## config.mk

```make
export PLATFORM = asap7
export DESIGN_NAME = spread
export DESIGN_NICKNAME = d
export VERILOG_FILES = /design/src/rtl/spread.sv
export SDC_FILE = /design/constraint.sdc
export NUM_CORES = 1
export LEC_CHECK = 0
export BUFFER_PORTS_ARGS = -buffer_cell BUFx4_ASAP7_75t_R
export CAP_MARGIN = 5
export CORE_AREA = 1 1 6.4 5.5
export CORNER = TC
export CTS_CLUSTER_SIZE = 10
export DETAILED_ROUTE_END_ITERATION = 12
export DIE_AREA = 0 0 7.4 6.5
export GPL_TIMING_DRIVEN = 0
export PLACE_DENSITY_LB_ADDON = 0.15
export SYNTH_ARGS = -nofsm -noshare
export SYNTH_HDL_FRONTEND = slang
export SYNTH_SLANG_ARGS = --single-unit
```

## constraint.sdc

```tcl
# times in ps, capacitances in fF
create_clock -name i_clk -period 290 [get_ports i_clk]
set_clock_uncertainty 20 [all_clocks]
set_input_delay 14.5 -clock i_clk [delete_from_list [all_inputs] [get_ports i_clk]]
set_output_delay 14.5 -clock i_clk [all_outputs]
set_load 10 [all_outputs]
```

## src/rtl/spread.sv

```systemverilog
// rtl/spread.sv - direct-sequence spreader: each accepted data bit becomes SPREAD chips.
// Chip k is the latched data bit XORed with CODE[SPREAD-1-k]; all outputs are registered.
module spread #(
    parameter int                SPREAD = 24,
    parameter logic [SPREAD-1:0] CODE   = 24'hE25B34
) (
    input  logic i_clk,
    input  logic i_reset,
    output logic o_ready,
    input  logic i_data,
    input  logic i_valid,
    output logic o_data,
    output logic o_valid
);

    localparam int CW = $clog2(SPREAD + 1);
    localparam int CD = 2 ** CW;
    localparam logic [CW-1:0] LAST = CW'(SPREAD);

    typedef enum logic {IDLE = 1'b0, BUSY = 1'b1} state_t;

    state_t        state_q, state_d;
    logic [CW-1:0] cnt_q, cnt_d;
    logic          bit_q, bit_d;
    logic          ready_q, ready_d;
    logic          valid_q, valid_d;
    logic          data_q, data_d;
    logic [CD-1:0] code_rev;
    logic          accept;
    logic          last;

    // Code reversed and zero-padded so the chip counter indexes it directly.
    for (genvar k = 0; k < CD; k++) begin : g_code
        if (k < SPREAD) begin : g_on
            assign code_rev[k] = CODE[SPREAD-1-k];
        end else begin : g_off
            assign code_rev[k] = 1'b0;
        end
    end

    // ready_q is low on the first edge after reset, which blocks an accept there.
    assign accept = (state_q == IDLE) && ready_q && i_valid;
    assign last   = (cnt_q == LAST);

    always_ff @(posedge i_clk or negedge i_reset) begin
        if (!i_reset) begin
            state_q <= IDLE;
            cnt_q   <= '0;
            bit_q   <= 1'b0;
            ready_q <= 1'b0;
            valid_q <= 1'b0;
            data_q  <= 1'b0;
        end else begin
            state_q <= state_d;
            cnt_q   <= cnt_d;
            bit_q   <= bit_d;
            ready_q <= ready_d;
            valid_q <= valid_d;
            data_q  <= data_d;
        end
    end

    always_comb begin
        state_d = state_q;
        case (state_q)
            IDLE:    if (accept) state_d = BUSY;
            BUSY:    if (last)   state_d = IDLE;
            default: state_d = IDLE;
        endcase
    end

    always_comb begin
        cnt_d   = cnt_q;
        bit_d   = bit_q;
        ready_d = ready_q;
        valid_d = valid_q;
        data_d  = data_q;
        case (state_q)
            IDLE: begin
                ready_d = 1'b1;
                valid_d = 1'b0;
                data_d  = 1'b0;
                if (accept) begin
                    ready_d = 1'b0;
                    valid_d = 1'b1;
                    data_d  = i_data ^ code_rev[0];
                    cnt_d   = CW'(1);
                    bit_d   = i_data;
                end
            end
            BUSY: begin
                if (last) begin
                    ready_d = 1'b1;
                    valid_d = 1'b0;
                    data_d  = 1'b0;
                    cnt_d   = '0;
                end else begin
                    ready_d = 1'b0;
                    valid_d = 1'b1;
                    data_d  = bit_q ^ code_rev[cnt_q];
                    cnt_d   = cnt_q + CW'(1);
                end
            end
            default: begin
                ready_d = 1'b0;
                valid_d = 1'b0;
                data_d  = 1'b0;
                cnt_d   = '0;
            end
        endcase
    end

    assign o_ready = ready_q;
    assign o_valid = valid_q;
    assign o_data  = data_q;

endmodule

```

# Word level (Yosys, flattened, before mapping)
# Memories as Yosys holds them, arrays and structs flattened.
# Index checks and enable logic that the tools add are counted.
# classes
bitwise_logic,3
mux,13
n_addsub,1
n_reduce_logical,3
magnitude_cmp,1
n_eq_ne,2
# ops
cell,n
$mux W5,2
$pmux W5 S2,1
$mux W1,7
$lt A5 B6 Y1 const B,1
$pmux W1 S2,3
$add A5 B1 Y5 const B,1
$eq A5 B5 Y1 const B,1
$logic_and A1 B1 Y1,2
$ne A2 B2 Y1 const B,1
$not A1 Y1,2
$reduce_and A2 Y1,1
$xor A1 B1 Y1,1
# word_totals
mem_bits_ro,32
inputBits,4
wordCells,29
n_memories,1
reg_bits,9
# mem_list
name,depth,word_bits,read_ports,rd_clocked_by_memory_dff,write_ports,line,rtl
(no name shown),32,1,1,0,0,100,data_d = bit_q ^ code_rev[cnt_q];

# Logic depth before layout (Yosys ltp)
# Gate-level depths: netlist of run 1.
# logic_depth
word_depth,5
ltp_mapped,6
ltp_nobuf,5

# Least setup slack after synthesis of run 1
# Ideal clock, no wire load.
# synth_timing
kind,flip-flop to flip-flop
from,register state_q
to,"register data_q, in the netlist o_data"
slack_ps,49.0
path_stages_with_launch,7
t_arrival_ps,202.0
synth_period_minus_slack_ps,241.0
setup_ps,19.0
path_cell_list,DFFASRHQNx1 -> BUFx12f -> INVx6 -> OR3x2 -> NOR2x1 -> AO221x1 -> AO211x2
# synth_via
elab_chain_len,5
# synth_lines
item,line,rtl
"start, declared",22,"state_t state_q, state_d;"
"start signal, assigned",54,state_q <= state_d;
$not A1 Y1 (no line),n/a,
$logic_and A1 B1 Y1 (2 in a row),42,assign accept = (state_q == IDLE) && ready_q && i_valid;
$mux W1,83,if (accept) begin
$pmux W1 S2 *,78,case (state_q)
net data_d,27,"logic data_q, data_d;"
"end signal, assigned",59,data_q <= data_d;
"end, declared",27,
# Mark *: on every way through the listed nets, which the timed path passes. The rest lies on a longest branch.
# A chain may end at the register's enable or synchronous reset.

# Worst setup path in the final report of run 1
# layout_timing
from,register cnt_q[4]
to,"register data_q, in the netlist o_data"
# layout_via
elab_chain_len,5
elab_cells_between_ends,6
classes_between,eq/ne (1); mux (3); bitwise (1); memory (1)
# layout_lines
item,line,rtl
"start, declared",23,"logic [CW-1:0] cnt_q, cnt_d;"
"start signal, assigned",55,cnt_q <= cnt_d;
$mem_v2 Z32 W1,n/a,
$mux W1 (implied by the code),100,
$xor A1 B1 Y1,100,
$mux W1 *,92,if (last) begin
$pmux W1 S2 *,78,
net data_d,27,
# Mark *: on every way through the listed nets, which the timed path passes. The rest lies on a longest branch. The select of a mux whose other input is x is not followed.

==> out/summary.md, run 1 <==
The flow ran to the end, and the final reports show no timing, DRC or antenna violations. The count of buffers from port buffering is 6. After layout, the minimum clock period comes to 254 ps. Entering global routing, the biggest net connects 11 pins.

The Yosys warning count came out at 1. The highest cell delay on the worst timing path was 84 ps; the wire length of the first global-routing pass was 253 µm. The logs give 3 for the total CTS buffers and 0.607 for the logic gate share of total power.

The die is 6.50 µm tall. The capturing element type of the critical path was a register. The detailed router put a total of 63 µm of wire on M2. At the end of routability-driven placement, the weighted congestion stood at 0.473.

Sum of M4 wire segment lengths after detailed routing: 6 µm. On the critical path, the stage with the largest delay is an instance of DFFASRHQNx1_ASAP7_75t_R. In this run the static leakage power is 8.43 nW. The tools report the number of hold violations in the final report as 0.

Broken down by cell family, the worst path's largest delay share belongs to flip-flops. The maximum operating frequency was 3930 MHz. After floorplanning, the core was sized to cover 23.1 µm². The mapped netlist covers 9.26 µm².

The worst-case IR drop observed on VDD is 0.0102 V. The slew at the pin closest to its max-slew limit is 63.7 ps. After global routing the overflow that remains totals 0.

In this run the count of I/O pins placed on the die edge is 7. The most frequently used flop master after synthesis is DFFASRHQNx1_ASAP7_75t_R. The overall fraction of global-route tracks in use was 0.0435; the largest driver fanout on the critical path was 7. Slack of the worst reg-to-reg path: 36 ps. Setup repair after global routing left no endpoint under its margin.

The run gives 0 as the total inserted antenna cells. The kind of critical path was reg2reg. Data on the critical path is required at its endpoint by 304 ps.

The run gives 0.401 as the starting utilization of the core area. The DRC marker count from the first detailed-route iteration came out at 16. TritonCTS built the clock tree. Classification of the worst-slack hold path: in2async. The number of filler instances in the final layout came out at 130.

Worst max-slew margin expressed relative to the limit: 0.801. The tools report the launch point of the worst reg-to-reg path as cnt_q[4]. The buffer type at the clock tree root was BUFx2_ASAP7_75t_R. The portion of the post-synthesis area used by sequential elements is 0.369, and the buffer and inverter count on the worst path is 1. Synthesis produced a netlist whose cell count is 62.

Via count of the first global-routing pass: 600. The sequential fraction of design power was 0.262. Data on the critical path arrives at its endpoint at 268 ps. The wire-length estimate of the detail-placed layout is 108 µm. For the worst flop-to-flop path, the logic depth is 5.

The tools report the type of origin of the critical path as a register. Traced cell by cell, the critical path runs through INVx2 > AND5x2 > NOR2x2 > AO221x1 > AO211x2. Once detail routing completed, the nets flagged for antenna violations numbered 0. In this run the critical register-to-register path is captured at o_data. The number of slew-limit violations in the final report was 0; the share of power burned in the clock network was 0.131. The area growth from synthesis to layout is 29.8%.

Critical path startpoint: cnt_q[4]. The floorplan row count came out at 16. The tools report the total wire length as 147 µm.

The post-route clock period utilization is 0.877, and the clock slew seen by the registers of the worst setup and hold paths is 21 ps. Fraction of registers with async set/reset: 1.00. Dividing the detail-routed wire length by the instance count gives 1.25 µm. The clock passes through at most 2 buffers.

The path length in cells of the critical path is 5, and the vias per cell is 5.50. The clock latency at the later pin of the worst-skew pair is 40 ps, and the number of nets in the layout is 91. The core utilization of the finished layout is 0.520. Fraction of final layout cells sized beyond drive strength 1: 0.430.

The logs give 1 for the depth of the CTS H-tree and 0 for the number of max-cap violations. After clock tree synthesis, the repair step resized 0 gates. Distinct cell type count after synthesis: 33.

The number of remaining DRC errors was 0. The switching part of the total was 0.418; the area of the die was 48.1 µm². Internal power consumption: 0.000174 W. Summed over all failing endpoints, the final setup total negative slack is 0 ps. Number of optimization iterations in the first detailed-route pass: 2. After detailed routing, the M3 layer carries 69 µm of wire.

The run gives 0.000125 W as the total net switching power. For the total number of vias, the log shows 649. The count of endpoints failing setup in the final report is 0.

Dividing total power by cell area gives a power density of 24900 mW/mm². Following the worst setup path forward leads to its endpoint at o_data. The post-synthesis sequential element count came out at 9.

For this design, the sink count on the clock tree is 9. Measured along the x axis, the die boundary spans 7.40 µm. The mean area per synthesized cell is 0.149 µm².
state kept, by name, summed over array words and instances (netlist names):
signal / cells
cnt_q: 5
bit_q: 1
o_data: 1
o_ready: 1
state_q: 1
cell usage after synthesis (2+ instances only):
master	instances	area (µm²)
AOI21x1_ASAP7_75t_R	4	0.467
AND3x1_ASAP7_75t_R	3	0.262
DFFASRHQNx1_ASAP7_75t_R	9	3.41
AND4x1_ASAP7_75t_R	2	0.204
NOR2x1_ASAP7_75t_R	3	0.262
AND2x2_ASAP7_75t_R	2	0.175
INVx2_ASAP7_75t_R	3	0.175
AO21x1_ASAP7_75t_R	5	0.437
INVx1_ASAP7_75t_R	4	0.175
BUFx6f_ASAP7_75t_R	2	0.292
OR3x1_ASAP7_75t_R	3	0.262
layout make-up:
| type | count | area [µm²] | area share |
|---|---|---|---|
| inverter | 9 | 0.569 | 0.0473 |
| tap | 32 | 0.933 | 0.0777 |
| sequential | 9 | 3.41 | 0.284 |
| clock buffer | 4 | 0.423 | 0.0352 |
| buffer | 4 | 0.671 | 0.0558 |
| multi-input combinational | 39 | 4.56 | 0.380 |
| tie | 9 | 0.394 | 0.0328 |
| timing repair buffer | 12 | 1.05 | 0.0874 |
tightest hold or removal path: stages:
cell and delay (ps):
BUFx2_ASAP7_75t_R 13, BUFx2_ASAP7_75t_R 15, BUFx4_ASAP7_75t_R 21, BUFx2_ASAP7_75t_R 31
power by group through the flow:
| stage | clock, W | sequential, W | combinational, W |
|---|---|---|---|
| floorplan | 0 | 0.0000777 | 0.000157 |
| global placement | 0 | 0.0000796 | 0.000178 |
| detailed placement | 0 | 0.0000795 | 0.000179 |
| CTS | 0.0000398 | 0.0000785 | 0.000182 |
| global route | 0.0000412 | 0.0000797 | 0.000189 |
| finish | 0.0000392 | 0.0000784 | 0.000182 |
worst min path at each step:
stage | cells past startpoint | endpoint | startpoint | slack (ps)
3_3_place_gp | 1 | o_ready | i_reset | -2
4_1_cts | 4 | o_ready | i_reset | 0.4
3_5_place_dp | 1 | o_ready | i_reset | -2
6_report | 4 | o_ready | i_reset | 0.7
2_1_floorplan | 0 | bit_q | i_reset | -27
5_1_grt | 4 | cnt_q[4] | i_reset | 1
stage by stage:
step | total power, W | instance area (µm²) | setup slack [ps] | hold slack [ps] | std cells
final | 0.000299 | 12.0 | 35.7 | 0.741 | 118
after global routing | 0.000309 | 12.0 | 29.4 | 1.24 | 118
after CTS | 0.000300 | 12.0 | 35.7 | 0.357 | 118
after detailed placement | 0.000258 | 11.2 | 38.5 | -2.40 | 108
after global placement | 0.000258 | 11.2 | 39.5 | -2.18 | 108
after floorplan | 0.000235 | 9.61 | 49.0 | -26.7 | 70
per-layer routing:
layer	up-vias	GRT usage	share of wire
M4	9	0.0154	0.041
M7	-	0	0
M5	0	0.0296	0.048
M2	371	0.0942	0.43
M6	0	0	0
M3	14	0.0770	0.47
M1	255	-	-
logic make-up (layout without fill, tap and decap cells):
logic type,after synthesis,count (layout),synth area share
buf+inv,13,29,0.134
simple gates,19,19,0.214
other cells,1,9,0.00472
flops,9,9,0.369
compound gates,18,18,0.247
fa+ha+maj,1,1,0.0142
xor+xnor,1,1,0.0173
cells in the final DEF, fill, tap and decap left out:
| master | count |
|---|---|
| OR2x2_ASAP7_75t_R | 1 |
| OR4x1_ASAP7_75t_R | 1 |
| NAND2x1_ASAP7_75t_R | 1 |
| AND4x1_ASAP7_75t_R | 2 |
| AOI211x1_ASAP7_75t_R | 1 |
| XOR2x2_ASAP7_75t_R | 1 |
| AO22x1_ASAP7_75t_R | 1 |
| DFFASRHQNx1_ASAP7_75t_R | 9 |
| OAI21x1_ASAP7_75t_R | 1 |
| OR3x2_ASAP7_75t_R | 1 |
| NOR2x1_ASAP7_75t_R | 3 |
| BUFx6f_ASAP7_75t_R | 2 |
| OA211x2_ASAP7_75t_R | 1 |
| BUFx4_ASAP7_75t_R | 6 |
| AND5x2_ASAP7_75t_R | 1 |
| NOR2x2_ASAP7_75t_R | 1 |
| AND3x1_ASAP7_75t_R | 3 |
| INVx2_ASAP7_75t_R | 3 |
| AO211x2_ASAP7_75t_R | 1 |
| AOI221x1_ASAP7_75t_R | 1 |
| OR3x1_ASAP7_75t_R | 3 |
| AND2x2_ASAP7_75t_R | 2 |
| AO221x1_ASAP7_75t_R | 1 |
| INVx1_ASAP7_75t_R | 4 |
| AOI21x1_ASAP7_75t_R | 4 |
| BUFx4f_ASAP7_75t_R | 1 |
| BUFx12f_ASAP7_75t_R | 1 |
| TIEHIx1_ASAP7_75t_R | 9 |
| BUFx10_ASAP7_75t_R | 1 |
| BUFx2_ASAP7_75t_R | 9 |
| AO21x1_ASAP7_75t_R | 5 |
| INVx6_ASAP7_75t_R | 1 |
| MAJx2_ASAP7_75t_R | 1 |
| AO221x2_ASAP7_75t_R | 1 |
| INVx5_ASAP7_75t_R | 1 |
| OA21x2_ASAP7_75t_R | 1 |
repair_timing:
item / 4_1_cts / 5_1_grt
hold buffers: 6 / 0
endpoints found under the hold margin: 10 / 0
setup buffers: 0 / 0
(Power assumes the default switching activity.)
==> run 2, diff against run 1 <==
Settings changed: GPL_TIMING_DRIVEN 0 to default.
==> out/summary.md, run 2 (synthesis gave the netlist of run 1 again) <==
The final total power is 0.000271 W (was 0.000299 W). The largest vdd supply drop came out at 0.00869 V (was 0.0102 V). The logs give 0.0449 (was 0.0435) for the overall fraction of global-route tracks in use and 0 (unchanged) for the number of hold violations in the final report.

Setup repair after global routing left no endpoint under its margin. The via count of the first global-routing pass was 609 (was 600); the slack of the worst reg-to-reg path was 34 ps (was 36 ps). The largest register by flop count was cnt_q (unchanged). The routed wire length per instance is 1.31 µm (was 1.25 µm).

The type of origin of the critical path was a register (unchanged). The tools report the half-perimeter wire length after detailed placement as 116 µm (was 108 µm). For the area of the core, the log shows 23.1 µm² (unchanged). The critical path startpoint was cnt_q[3] (was cnt_q[4]). The tools report the sequential cell area as 3.41 µm² (unchanged).

The smallest setup slack after layout is 34.5 ps (was 35.7 ps). The kind of critical path was reg2reg (unchanged). The time the worst path needs with I/O delays and setup came out at 256 ps (was 254 ps). The post-placement setup slack was 37.0 ps (was 38.5 ps).

Total CTS buffers: 3 (unchanged). The number of slew-limit violations in the final report is 0 (unchanged), and the cell total after placement is 107 (was 108). The DRC marker count from the first detailed-route iteration is 12 (was 16). The number of flip-flops under the largest register name came out at 5 (unchanged). The tools report the maximum operating frequency as 3910 MHz (was 3930 MHz). The floorplan row count is 16 (unchanged), and the fraction of final layout cells sized beyond drive strength 1 is 0.410 (was 0.430).

The largest driver fanout on the critical path came out at 7 (unchanged). The buffer type at the clock tree root was BUFx2_ASAP7_75t_R (unchanged). For the sum of overflow across all layers after global routing, the log shows 0 (unchanged). The run gives 0 (unchanged) as the count of endpoints failing setup in the final report.

The number of filler instances in the final layout is 114 (was 130), and the count of buffers from port buffering is 6 (unchanged). The classification of the worst-slack hold path was in2reg (was in2async). The number of max-cap violations came out at 0 (unchanged). The run finished with clean final reports. TritonCTS built the clock tree. The slew at the pin closest to its max-slew limit was 85.3 ps (was 63.7 ps). The logs give 9 (unchanged) for the number of clock sinks and 260 µm (was 253 µm) for the wire length of the first global-routing pass. For the number of nets in the layout, the log shows 88 (was 91).

The run gives 0 (unchanged) as the number of nets with antenna violations after routing. The y dimension of the die is 6.50 µm (unchanged), and the summed negative setup slack over all endpoints is 0 ps (unchanged). The area of the die is 48.1 µm² (unchanged). The tools report the final weighted congestion of routability-driven global placement as 0.464 (was 0.473).

The top-level port count came out at 7 (unchanged). Most frequent cells in the layout: DFFASRHQNx1_ASAP7_75t_R (9), TIEHIx1_ASAP7_75t_R (9), BUFx2_ASAP7_75t_R (8) (was DFFASRHQNx1_ASAP7_75t_R (9), TIEHIx1_ASAP7_75t_R (9), BUFx2_ASAP7_75t_R (9)). CP cell instances: INVx5 > OR4x1 > AOI211x1 > AO221x1 > AO211x2 (was INVx2 > AND5x2 > NOR2x2 > AO221x1 > AO211x2).

The tools report the area taken by multi-input logic gates as 4.56 µm² (unchanged). The cell with the largest stage delay on the worst path is DFFASRHQNx1_ASAP7_75t_R (unchanged). The total inserted antenna cells was 0 (unchanged). The logs give 294 ps (was 304 ps) for the worst endpoint required time and 4 (was 6) for the number of buffers inserted by hold repair at cts. The width of the die is 7.40 µm (unchanged), and the area added between synthesis and finish is 22.4% (was 29.8%). The tools report the worst endpoint data arrival time as 260 ps (was 268 ps). The instance area at placement was 10.7 µm² (was 11.2 µm²); the clock slew seen by the registers of the worst setup and hold paths was 19 ps (was 21 ps). The total power density per cell area works out to 23900 mW/mm² (was 24900 mW/mm²). The end point of the critical path is o_data (unchanged).

The number of remaining DRC errors is 0 (unchanged), and the static leakage is 7.31 nW (was 8.43 nW). The logs give 3 (was 2) for the number of optimization iterations in the first detailed-route pass and 0.733 (was 0.801) for the worst max-slew margin expressed relative to the limit. The final instance area is 11.3 µm² (was 12.0 µm²). The logs give 151 µm (was 147 µm) for the total wire length and 39 ps (was 40 ps) for the clock latency at the later pin of the worst-skew pair.

For the largest net degree at the start of global routing, the log shows 10 (was 11). The maximum root-to-sink buffer count came out at 2 (unchanged). For the starting utilization of the core area, the log shows 0.401 (unchanged). Post-route clock period utilization: 0.881 (was 0.877).

The run gives 115 (was 118) as the final instance count without filler cells. Capturing element type of the critical path: a register (unchanged). Buffer count from post-CTS setup fixing: 0 (unchanged). The number of cells on the worst reg-to-reg path came out at 5 (unchanged). The launch point of the worst reg-to-reg path is cnt_q[3] (was cnt_q[4]). For the quantity of gates resized following cts, the log shows 0 (unchanged). The total number of vias came out at 623 (was 649). The depth of the CTS H-tree is 1 (unchanged), and the highest cell delay on the worst timing path is 93 ps (was 84 ps).

The worst flop-to-flop path endpoint was o_data (unchanged). The vias per cell came out at 5.42 (was 5.50).
run 2: critical path, delay by kind of cell, from the launching register on:
kind | cells | cell delay (ps)
DFF | 1 | 93
buffers and inverters | 1 | 14
and+or+nand+nor | 1 | 43
AOI/OAI and AO/OA | 3 | 69
run 2: worst min-delay path by stage:
stage                   end    start  depth (start not counted)  slack (ps)
CTS                   bit_q   i_data                          4           1
detailed placement  o_ready  i_reset                          1          -2
global route          bit_q   i_data                          4           2
floorplan             bit_q  i_reset                          0         -27
global placement    o_ready  i_reset                          1          -2
finish                bit_q   i_data                          4         0.9
run 2: per-layer routing:
metal	wire length, µm	vias to the layer above	global-route usage
M3	75	32	0.0823
M4	12	8	0.0182
M6	0	0	0
M1	-	249	-
M7	0	-	0
M2	57	334	0.0999
M5	5	0	0.0215
run 2: report_power, final:
| part | total (W) | internal (W) | switching [W] | leakage, nW |
|---|---|---|---|---|
| clock | 0.0000276 | 0.0000139 | 0.0000137 | 0.273 |
| sequential | 0.0000932 | 0.0000621 | 0.0000311 | 1.59 |
| combinational | 0.000150 | 0.0000732 | 0.0000767 | 5.45 |
run 2: through the flow:
step | utilization | hold WS (ps)
4_1_cts | 0.491 | 1.10
3_3_place_gp | 0.465 | -2.10
2_1_floorplan | - | -26.7
5_1_grt | 0.491 | 2.44
3_5_place_dp | 0.465 | -1.99
6_report | 0.491 | 0.889
run 2: layout make-up:
class,instances,share of cell area
clock buffers,4,0.0257
multi-input cells,39,0.403
repair buffers,13,0.103
tie cells,9,0.0347
flip-flops and latches,9,0.301
inverters,9,0.0502
well taps,32,0.0824
